File: config.mk
export PLATFORM = asap7
export DESIGN_NAME = if_id_pl_reg
export DESIGN_NICKNAME = d
export VERILOG_FILES = /design/src/rtl/if_id_pkg.sv /design/src/rtl/pl_stage_reg.sv /design/src/rtl/if_id_pl_reg.sv
export SDC_FILE = /design/constraint.sdc
export NUM_CORES = 1
export LEC_CHECK = 0
export BUFFER_PORTS_ARGS = -buffer_cell BUFx4_ASAP7_75t_R
export CORE_ASPECT_RATIO = 0.8
export CORE_MARGIN = 0.75
export CORE_UTILIZATION = 46
export CORNER = BC
export DETAILED_ROUTE_END_ITERATION = 8
export PLACE_DENSITY = 0.72
export SYNTH_ARGS = -nofsm -noshare
export SYNTH_HDL_FRONTEND = slang
export SYNTH_SLANG_ARGS = --single-unit
File: constraint.sdc
# times in ps, capacitances in fF
create_clock -name clk -period 100 [get_ports clk]
set_input_delay 10 -clock clk [delete_from_list [all_inputs] [get_ports clk]]
set_output_delay 10 -clock clk [all_outputs]
set_load 2 [all_outputs]
File: src/rtl/if_id_pkg.sv
// Shared constants for the IF/ID pipeline register slice.
//   DATA_W_DEF    : default width of the instruction and PC fields
//   NOP_INSTR_DEF : default instruction injected when the slot is squashed
//   BUBBLE_PC     : PC value presented while the slot holds a bubble
package if_id_pkg;

  localparam int unsigned DATA_W_DEF = 16;
  localparam logic [DATA_W_DEF-1:0] NOP_INSTR_DEF = 16'h0000;
  localparam int unsigned BUBBLE_PC = 0;

endpackage : if_id_pkg

File: src/rtl/pl_stage_reg.sv
// Generic pipeline stage register.
// Ports:
//   clk   : rising-edge clock
//   rst_n : asynchronous active-low reset, loads RST_VAL
//   hold  : keep current contents (lower priority than clr)
//   clr   : synchronous clear, loads CLR_VAL
//   d     : next contents when neither hold nor clr is active
//   q     : registered contents
module pl_stage_reg #(
  parameter int unsigned W = 1,
  parameter logic [W-1:0] RST_VAL = '0,
  parameter logic [W-1:0] CLR_VAL = '0
) (
  input  logic         clk,
  input  logic         rst_n,
  input  logic         hold,
  input  logic         clr,
  input  logic [W-1:0] d,
  output logic [W-1:0] q
);

  always_ff @(posedge clk or negedge rst_n) begin
    if (!rst_n) begin
      q <= RST_VAL;
    end else if (clr) begin
      q <= CLR_VAL;
    end else if (!hold) begin
      q <= d;
    end
  end

endmodule : pl_stage_reg

File: src/rtl/if_id_pl_reg.sv
// IF/ID pipeline register: carries the fetched instruction and its PC into
// the decode stage, with stall (freeze) and squash (flush) control.
// Ports:
//   clk             : rising-edge clock
//   rst             : asynchronous active-low reset, forces a bubble
//   freeze          : hold current contents
//   flush           : replace contents with a bubble (wins over freeze)
//   instruction_in  : fetched instruction from IF
//   pc_in           : PC of instruction_in
//   instruction_out : registered instruction to ID (NOP_INSTR when bubble)
//   pc_out          : registered PC to ID (0 when bubble)
//   valid_out       : 1 = real instruction, 0 = bubble/reset
// Build option: define IF_ID_PL_REG_ASSERT_EN to compile simulation-only
// X/Z checks on the control and (when loading) data inputs.
module if_id_pl_reg
  import if_id_pkg::*;
#(
  parameter int unsigned DATA_W = DATA_W_DEF,
  parameter logic [DATA_W-1:0] NOP_INSTR = DATA_W'(NOP_INSTR_DEF)
) (
  input  logic              clk,
  input  logic              rst,
  input  logic              freeze,
  input  logic              flush,
  input  logic [DATA_W-1:0] instruction_in,
  input  logic [DATA_W-1:0] pc_in,
  output logic [DATA_W-1:0] instruction_out,
  output logic [DATA_W-1:0] pc_out,
  output logic              valid_out
);

  localparam int unsigned BW = 2 * DATA_W + 1;
  localparam logic [BW-1:0] BUBBLE = {1'b0, DATA_W'(BUBBLE_PC), NOP_INSTR};

  logic [BW-1:0] bundle_d;
  logic [BW-1:0] bundle_q;

  assign bundle_d = {1'b1, pc_in, instruction_in};

  // Reset and flush share the bubble encoding, so one stage register with
  // identical reset and clear values covers both.
  pl_stage_reg #(
    .W      (BW),
    .RST_VAL(BUBBLE),
    .CLR_VAL(BUBBLE)
  ) u_stage (
    .clk  (clk),
    .rst_n(rst),
    .hold (freeze),
    .clr  (flush),
    .d    (bundle_d),
    .q    (bundle_q)
  );

  assign {valid_out, pc_out, instruction_out} = bundle_q;

`ifdef IF_ID_PL_REG_ASSERT_EN
  always_ff @(posedge clk) begin
    if (rst === 1'b1) begin
      if ($isunknown(freeze) || $isunknown(flush)) begin
        $error("if_id_pl_reg: X/Z on freeze/flush (freeze=%b flush=%b)", freeze, flush);
      end
      if (flush === 1'b0 && freeze === 1'b0 &&
          ($isunknown(instruction_in) || $isunknown(pc_in))) begin
        $error("if_id_pl_reg: X/Z on load data (instr=%h pc=%h)", instruction_in, pc_in);
      end
    end
  end
`endif

endmodule : if_id_pl_reg

==> results of run 1 <==
[critical path: stages, from the launching register on]
cell,delay (ps)
DFFASRHQNx1,46
INVx1,11
BUFx4f,14
[synth_stat cells]
| cell | instances |
|---|---|
| DFFASRHQNx1 | 33 |
| BUFx4f | 1 |
| NAND2x2 | 20 |
| INVx1 | 33 |
| NAND2x1 | 44 |
| TIEHIx1 | 1 |
| BUFx6f | 2 |
| INVx11 | 1 |
| AOI21x1 | 33 |
| BUFx3 | 4 |
| BUFx12f | 4 |
[metrics by stage]
stage	hold WS, ps	TNS [ps]
detailed placement	22.5	0
global route	0.00115	-792
global placement	21.8	0
CTS	0.0746	-541
floorplan	-6.90	0
finish	1.33	-572
[power groups by stage]
stage / logic (mW) / registers, mW / clock network [mW]
floorplan: 0.173 / 0.371 / 0
global placement: 0.297 / 0.372 / 0
detailed placement: 0.297 / 0.372 / 0
CTS: 0.375 / 0.363 / 0.287
global route: 0.427 / 0.365 / 0.303
finish: 0.409 / 0.364 / 0.286
[routing by layer]
layer	track usage (%)	vias up	share of wire, %
M7	0	-	0
M6	0	0	0
M5	3.91	0	4.5
M4	2.42	43	6.9
M3	18.4	125	52
M2	19.4	1176	36
M1	-	884	-
[cells by family (layout without fill, tap and decap cells)]
| family | after synthesis | count (layout) | synth area share, % |
|---|---|---|---|
| other | 1 | 33 | 0.164 |
| flip-flops | 33 | 33 | 47.0 |
| buffers and inverters | 45 | 215 | 12.9 |
| AND/OR/NAND/NOR | 64 | 64 | 25.4 |
| AO/OA/AOI/OAI | 33 | 33 | 14.5 |
[worst max path at each step]
stage | start | slack, ps | depth (start not counted) | to
3_3_place_gp | freeze | 3 | 5 | u_stage.q[26]$_DFFE_PN0P_
5_1_grt | u_stage.q[0]$_DFFE_PN0P_ | -24 | 2 | instruction_out[0]
4_1_cts | u_stage.q[32]$_DFFE_PN0P_ | -19 | 2 | valid_out
3_5_place_dp | freeze | 2 | 5 | u_stage.q[26]$_DFFE_PN0P_
2_1_floorplan | u_stage.q[0]$_DFFE_PN0P_ | 18 | 3 | u_stage.q[0]$_DFFE_PN0P_
6_report | u_stage.q[32]$_DFFE_PN0P_ | -18 | 2 | valid_out
[area by class of cell]
class,instances,area share (%)
multi-input combinational,97,23.6
tap,48,3.09
inverter,34,3.93
tie,33,3.19
timing repair buffer,174,37.3
clock buffer,7,1.35
sequential,33,27.6
[what timing repair did]
action,CTS,global route
cloned,0,0
setup buffers,31,15
endpoints found under the hold margin,65,15
resized for setup,39,16
hold buffers,37,16
endpoints found under the setup margin,33,37
pin swaps,0,4
==> key figures, run 1 <==
Run status
  • Violated checks: negative setup slack
  • Status: finished, violations left

STA
  • Final hold vios: 0
  • Final setup margin: -17.8 ps
  • Slew at the pin closest to its max-slew limit: 111 ps
  • Max transition margin: 65.3%
  • Final setup viols: 45
  • Final min period: 118 ps
  • Fmax: 8.49 GHz
  • Max Slew Vio Count: 0
  • Fin crit share: 118%
  • Layout Skew: 0 ps
  • RSZ-0062 raised after global routing: true

Global routing
  • GRT overflow: 0
  • Largest net degree at the start of global routing: 34
  • First-pass GRT wire length: 938 um
  • Total Routing Usage GR: 9.06%
  • Vias in the first global route: 2214

Placed design
  • Number of I/O port buffers: 68
  • Place WS: 1.73 ps
  • Dpl hpwl: 361 um
  • DP Area: 36.2 um^2
  • GPL Wtd Cong: 0.543
  • Placed insts: 325

Detailed routing
  • Via density: 5.23
  • M3 Wirelength: 303 um
  • Post-route ant nets: 0
  • DRT Wirelength: 583 um
  • Initial drt markers: 42
  • Drc violations: 0
  • Wl on M2: 212 um
  • 1st-pass router iterations: 3
  • Wire per inst: 1.37 um
  • Vias: 2228
  • M4 wire len: 40 um

Hold path
  • Hold Path Cell Cnt: 4
  • HP Class: in -> reg
  • Hold EP: u_stage.q[2]$_DFFE_PN0P_
  • Worst hold path startpoint: instruction_in[2]

Final layout
  • Max FFs per register: 33
  • Multi-input logic area: 10.7 um^2
  • Fraction of layout cells with a size suffix above 1: 56.3%
  • Register with the most flip-flops: u_stage.q
  • Layout overhead on the synthesized area: 70.2%
  • Commonest non-fill, non-tap cell in the layout: BUFx2
  • Ant. Diodes: 0
  • Final Cell Area: 45.3 um^2
  • Post-layout net count: 414
  • Top flop regs: u_stage.q (33)
  • Non-filler instance count after layout: 426
  • Most frequent cells in the layout: BUFx2, BUFx3, NAND2x1
  • Reg area: 12.5 um^2
  • Fillers: 236
  • Finished Core Util: 82.5%

Synth
  • Post-Syn Area: 26.6 um^2
  • Avg Cell Area, Syn: 0.151 um^2
  • Largest area contributor in the netlist: DFFASRHQNx1
  • Leading post-synthesis cells by cell area: DFFASRHQNx1, NAND2x1, AOI21x1
  • Synth unique cells: 11
  • Ys Warns: 1
  • Synthesized flop and latch total: 33
  • Sequential share of the synthesized area: 47.0%
  • Mapped Cells: 176
  • Synth top area share: 47.0%

Setup path
  • Crit Reg-Reg Startpoint: u_stage.q[30]$_DFFE_PN0P_
  • Worst reg2reg setup slack: -8 ps
  • Crit end category: primary output
  • Worst r2r dst: u_stage.q[30]$_DFFE_PN0P_
  • FF-to-FF path depth: 5
  • Critical path type: reg -> out
  • Startpoint Class: flip-flop
  • CP max FO: 2
  • Req. time, crit path: 90 ps
  • CP arrival: 108 ps

Die
  • # IOs: 69
  • Site row count: 24
  • DIE WIDTH: 10.0 um
  • Core ar.: 54.9 um^2
  • Die area: 83.0 um^2
  • Die Y: 8.30 um
  • Starting density of the core: 48.4%

Pwr
  • Leakage: 26.0 nW
  • Switching Share: 33.9%
  • PwrDens: 23400 nW/um^2
  • Int Pwr: 0.700 mW
  • Sequential fraction of design power: 34.4%
  • Comb pwr share: 38.6%
  • P_sw: 0.359 mW
  • Clock power frac: 27.0%
  • Max VDD drop: 6.20 mV
  • Power Total: 1.06 mW

CTS
  • CTS tree: built
  • CTS buffer count: 5
  • Clock sinks: 33
  • Clock root cell: BUFx2
  • Clock latency on the worst-skew pair: 36 ps
  • CTS clk-pin slew, worst paths: 21 ps
  • Longest Clk Path Bufs: 2
  • # H-tree levels: 2

Job
  • Max-Cap Viols: 0
(Power assumes the default switching activity.)
==> run 2, diff against run 1 <==
--- a/config.mk
+++ b/config.mk
@@ -11,4 +11,5 @@
 export CORE_UTILIZATION = 46
 export CORNER = BC
+export CTS_BUF_LIST = BUFx8_ASAP7_75t_R BUFx16f_ASAP7_75t_R
 export DETAILED_ROUTE_END_ITERATION = 8
 export PLACE_DENSITY = 0.72
==> constraint.sdc (replaced) <==
# times in ps, capacitances in fF
create_clock -name clk -period 100 [get_ports clk]
set_input_delay 15 -clock clk [delete_from_list [all_inputs] [get_ports clk]]
set_output_delay 15 -clock clk [all_outputs]
set_load 2 [all_outputs]
==> key figures, run 2 (synthesized netlist as in run 1, its figures left out) <==
Detailed routing
  • DRT Wirelength: 582 um
  • 1st-pass router iterations: 2
  • Via density: 5.24
  • Post-route ant nets: 0
  • Vias: 2183
  • Wire per inst: 1.40 um
  • Initial drt markers: 9
  • Drc violations: 0

Placed design
  • Placed insts: 326
  • DP Area: 36.2 um^2
  • Place WS: 0.0240 ps
  • Dpl hpwl: 373 um
  • Number of I/O port buffers: 68
  • GPL Wtd Cong: 0.549

Final layout
  • Fraction of layout cells with a size suffix above 1: 53.9%
  • Top flop regs: u_stage.q (33)
  • Register with the most flip-flops: u_stage.q
  • Layout overhead on the synthesized area: 69.3%
  • Multi-input logic area: 10.7 um^2
  • Post-layout net count: 404
  • Non-filler instance count after layout: 417
  • Finished Core Util: 82.0%
  • Max FFs per register: 33
  • Fillers: 242
  • Final Cell Area: 45.0 um^2
  • Commonest non-fill, non-tap cell in the layout: BUFx3
  • Ant. Diodes: 0
  • Most frequent cells in the layout: BUFx3, NAND2x1, BUFx4
  • Reg area: 12.5 um^2

Setup path
  • Critical path type: reg -> out
  • Worst path max stage delay: 43 ps
  • Crit path launch: u_stage.q[32]$_DFFE_PN0P_
  • Slowest cell on crit path: DFFASRHQNx1
  • Critical path's top delay family: flip-flops
  • CP max FO: 2
  • Crit end category: primary output
  • Startpoint Class: flip-flop
  • Worst-path cell chain: INVx1, BUFx4f
  • Buffers & Inverters on Critical Path: 2
  • CP arrival: 103 ps
  • Req. time, crit path: 85 ps
  • Crit Reg-Reg Startpoint: u_stage.q[7]$_DFFE_PN0P_

CTS
  • CTS clk-pin slew, worst paths: 11 ps
  • # H-tree levels: 2
  • CTS tree: built
  • Longest Clk Path Bufs: 2
  • Clock latency on the worst-skew pair: 35 ps
  • Clock root cell: BUFx8
  • CTS buffer count: 5
  • Clock sinks: 33

Run status
  • Violated checks: negative hold slack, negative setup slack
  • Status: finished, violations left

Global routing
  • Total Routing Usage GR: 9.10%
  • Vias in the first global route: 2155
  • Largest net degree at the start of global routing: 34
  • First-pass GRT wire length: 946 um
  • GRT overflow: 0

STA
  • Final setup viols: 51
  • Final hold vios: 2
  • Final min period: 118 ps
  • Final setup margin: -17.9 ps
  • Layout Skew: 0 ps
  • Max Slew Vio Count: 0
  • Fin crit share: 118%
  • Max transition margin: 76.2%
  • WHS: -1.96 ps
  • Slew at the pin closest to its max-slew limit: 76.1 ps
  • Final setup TNS: -624 ps
  • RSZ-0062 raised after global routing: true
  • Fmax: 8.48 GHz

Die
  • Site row count: 24
  • DIE WIDTH: 10.0 um
  • # IOs: 69
  • Starting density of the core: 48.4%
  • Die area: 83.0 um^2
  • Core ar.: 54.9 um^2
  • Die Y: 8.30 um

Pwr
  • Max VDD drop: 10.0 mV
  • Power Total: 1.26 mW
  • PwrDens: 28100 nW/um^2
  • Leakage: 26.1 nW

Job
  • Max-Cap Viols: 0

Hold path
  • HP Class: in -> async
==> run 2: changes by cell type in the layout (fill, tap and decap cells not counted), sizes merged <==
cell and delta:
INV +1, BUF -10
==> run 2: area by class of cell <==
class	instances	share of cell area (%)
Tie cell	33	3.20
Sequential cell	33	27.8
Multi-Input combinational cell	97	23.7
Clock buffer	7	2.72
Tap cell	48	3.11
Clock inverter	1	0.129
Timing Repair Buffer	164	35.6
Inverter	34	3.79
==> run 2: final timing paths <==
check                      slack (ps)  depth (start not counted)                         to
max                               -18                          2                  valid_out
min                                -2                          2   u_stage.q[3]$_DFFE_PN0P_
max reg2reg                        -8                          5   u_stage.q[7]$_DFFE_PN0P_
min reg2reg                        50                          2  u_stage.q[32]$_DFFE_PN0P_
max in group asynchronous          81                          2  u_stage.q[10]$_DFFE_PN0P_
min in group clk                  0.5                          3  u_stage.q[25]$_DFFE_PN0P_
==> run 2: what timing repair did <==
item	4_1_cts	5_1_grt
setup buffers	32	19
resized for setup	35	9
hold endpoints to repair	62	2
pin swaps	0	3
cloned	0	0
setup endpoints to repair	33	34
hold buffers	30	2
==> run 2: power by group <==
| part | switching (mW) | internal, mW | total (mW) | leakage [nW] |
|---|---|---|---|---|
| combinational | 0.186 | 0.213 | 0.399 | 21.4 |
| sequential | 0.00936 | 0.357 | 0.366 | 3.51 |
| clock | 0.180 | 0.318 | 0.498 | 1.10 |
==> run 2: metal layers <==
metal / GRT usage (%) / up-vias / routed length, um
M5: 3.59 / 0 / 28
M6: 0 / 0 / 0
M7: 0 / - / 0
M1: - / 865 / -
M3: 18.8 / 130 / 310
M4: 3.16 / 44 / 50
M2: 18.7 / 1144 / 192
==> run 3, diff against run 2 <==
ABC_AREA = 1   (was default)
==> key figures, run 3 <==
Final layout
  • Non-filler instance count after layout: 393
  • Fraction of layout cells with a size suffix above 1: 51.0%
  • Max FFs per register: 33
  • Top flop regs: u_stage.q (33)
  • Commonest non-fill, non-tap cell in the layout: BUFx3
  • Post-layout net count: 379
  • Layout overhead on the synthesized area: 62.9%
  • Register with the most flip-flops: u_stage.q
  • Ant. Diodes: 0
  • Finished Core Util: 76.3%
  • Most frequent cells in the layout: BUFx3, NAND2x1, BUFx4

STA
  • Final setup margin: -17.6 ps
  • Fin crit share: 118%
  • RSZ-0062 raised after global routing: true
  • Final min period: 118 ps
  • Fmax: 8.50 GHz
  • Slew at the pin closest to its max-slew limit: 61.2 ps
  • Max transition margin: 80.9%
  • Final setup TNS: -574 ps
  • Layout Skew: 0 ps
  • Final setup viols: 47
  • Final hold vios: 2
  • Max Slew Vio Count: 0
  • WHS: -0.171 ps

Synth
  • Synth top cells by count: NAND2x1, DFFASRHQNx1, INVx1
  • Synthesized flop and latch total: 33
  • Compound-gate portion of the synthesized area: 7.34%
  • Leading post-synthesis cells by cell area: DFFASRHQNx1, NAND2x1, NAND2x2
  • Post-Syn Area: 26.8 um^2
  • Largest family of logic cells by synthesized area: simple AND/OR/NAND/NOR gates
  • Simple-gate share of the synthesized area: 35.3%
  • Mapped Cells: 176
  • Xor-xnor portion of the synthesized cell area: 0%
  • Synth unique cells: 16
  • Adder-Cell Fraction of Synth Area: 0%
  • Largest area contributor in the netlist: DFFASRHQNx1
  • Avg Cell Area, Syn: 0.152 um^2
  • Synth top area share: 46.7%
  • Most common cell in the netlist: NAND2x1
  • Sequential share of the synthesized area: 46.7%
  • FFs w/ async S/R, synth: 100%
  • Ys Warns: 1
  • Top_reg_cell synth: DFFASRHQNx1

Pwr
  • Leakage: 25.2 nW
  • Int Pwr: 0.823 mW
  • P_sw: 0.359 mW
  • PwrDens: 27100 nW/um^2
  • Comb pwr share: 31.5%
  • Switching Share: 30.3%
  • Power Total: 1.18 mW
  • Sequential fraction of design power: 31.2%
  • Clock power frac: 37.3%
  • Max VDD drop: 9.32 mV

Detailed routing
  • Drc violations: 0
  • Via density: 5.11
  • Initial drt markers: 22
  • DRT Wirelength: 531 um
  • Vias: 2009
  • 1st-pass router iterations: 2
  • Wire per inst: 1.35 um
  • Post-route ant nets: 0

Global routing
  • Total Routing Usage GR: 8.44%
  • First-pass GRT wire length: 884 um
  • Largest net degree at the start of global routing: 34
  • Vias in the first global route: 2030
  • GRT overflow: 0

Setup path
  • CP max FO: 2
  • Slowest cell on crit path: DFFASRHQNx1
  • Worst path max stage delay: 43 ps
  • Startpoint Class: flip-flop
  • CP arrival: 103 ps
  • Worst-path cell chain: INVx2, BUFx6f
  • Crit end category: primary output
  • Critical path type: reg -> out
  • Critical path's top delay family: flip-flops
  • Buffers & Inverters on Critical Path: 2
  • Req. time, crit path: 85 ps

Die
  • Starting density of the core: 46.9%
  • # IOs: 69
  • Die area: 83.6 um^2
  • Core ar.: 57.2 um^2
  • Die Y: 8.33 um
  • DIE WIDTH: 10.0 um
  • Site row count: 25

CTS
  • Clock sinks: 33
  • # H-tree levels: 2
  • Clock root cell: BUFx8
  • CTS clk-pin slew, worst paths: 11 ps
  • Clock latency on the worst-skew pair: 35 ps
  • Longest Clk Path Bufs: 2
  • CTS tree: built
  • CTS buffer count: 5

Hold path
  • HP Class: in -> reg

Placed design
  • GPL Wtd Cong: 0.541
  • Placed insts: 324
  • Number of I/O port buffers: 68
  • Dpl hpwl: 354 um

Run status
  • Status: finished, violations left
  • Violated checks: negative hold slack, negative setup slack

Job
  • Max-Cap Viols: 0
==> run 3: changes by cell type after synthesis, moves of 2 or more <==
| cell | delta |
|---|---|
| BUFx12f | -2 |
| BUFx2 | +2 |
| AOI21x1 | -17 |
| NAND3x1 | +16 |
==> run 3: path summary, 6_finish.rpt <==
path | from | to | slack [ps] | depth (start not counted)
setup / recovery | u_stage.q[11]$_DFFE_PN0P_ | instruction_out[11] | -18 | 2
hold / removal | pc_in[1] | u_stage.q[17]$_DFFE_PN0P_ | -0.2 | 3
setup reg to reg | u_stage.q[11]$_DFFE_PN0P_ | u_stage.q[11]$_DFFE_PN0P_ | -10 | 5
hold reg to reg | u_stage.q[0]$_DFFE_PN0P_ | u_stage.q[0]$_DFFE_PN0P_ | 51 | 3
max in group asynchronous | rst | u_stage.q[1]$_DFFE_PN0P_ | 83 | 2
min in group asynchronous | rst | u_stage.q[21]$_DFFE_PN0P_ | 1 | 2
==> run 3: timing repair <==
action | 4_1_cts | 5_1_grt
hold buffers | 17 | 0
gates resized for setup | 41 | 8
hold endpoints to repair | 49 | 0
endpoints found under the setup margin | 33 | 34
setup buffers | 31 | 14
==> run 3: stage by stage <==
step                worst slack (ps)  area [um^2]
global placement               -1.77         36.3
floorplan                      0.223         28.2
global route                   -20.2         43.7
CTS                            -17.8         42.0
detailed placement             -3.25         36.3
finish                         -17.6         43.7
==> run 3: final cells by class <==
cell class	count	area, um^2
inverters	35	1.69
flip-flops and latches	33	12.5
well taps	50	1.46
clock buffers	6	1.05
clock inverters	1	0.0437
tie cells	33	1.44
repair buffers	137	13.7
multi-input cells	98	11.8
fillers	319	13.6
==> run 3: tightest hold or removal path, delay by kind of cell <==
family          cells  cell delay [ps]
compound gates      1                7
buf+inv             1               16
simple gates        1                9
==> run 3: cell families (layout without fill, tap and decap cells) <==
family | count (synthesis) | in the layout
DFF | 33 | 33
and+or+nand+nor | 81 | 81
AOI/OAI and AO/OA | 17 | 17
buffers and inverters | 44 | 179
other | 1 | 33
==> run 3: power by group through the flow <==
stage / clock network, mW / logic (mW) / registers (mW)
after floorplan: 0 / 0.163 / 0.374
after global placement: 0 / 0.284 / 0.374
after detailed placement: 0 / 0.285 / 0.375
after CTS: 0.445 / 0.348 / 0.369
after global routing: 0.460 / 0.389 / 0.370
final: 0.440 / 0.372 / 0.369
==> run 3: metal layers <==
| layer | global-route usage, % | wire length, um |
|---|---|---|
| M5 | 3.25 | 31 |
| M4 | 3.48 | 52 |
| M6 | 0 | 0 |
| M7 | 0 | 0 |
| M3 | 17.6 | 274 |
| M2 | 16.8 | 173 |
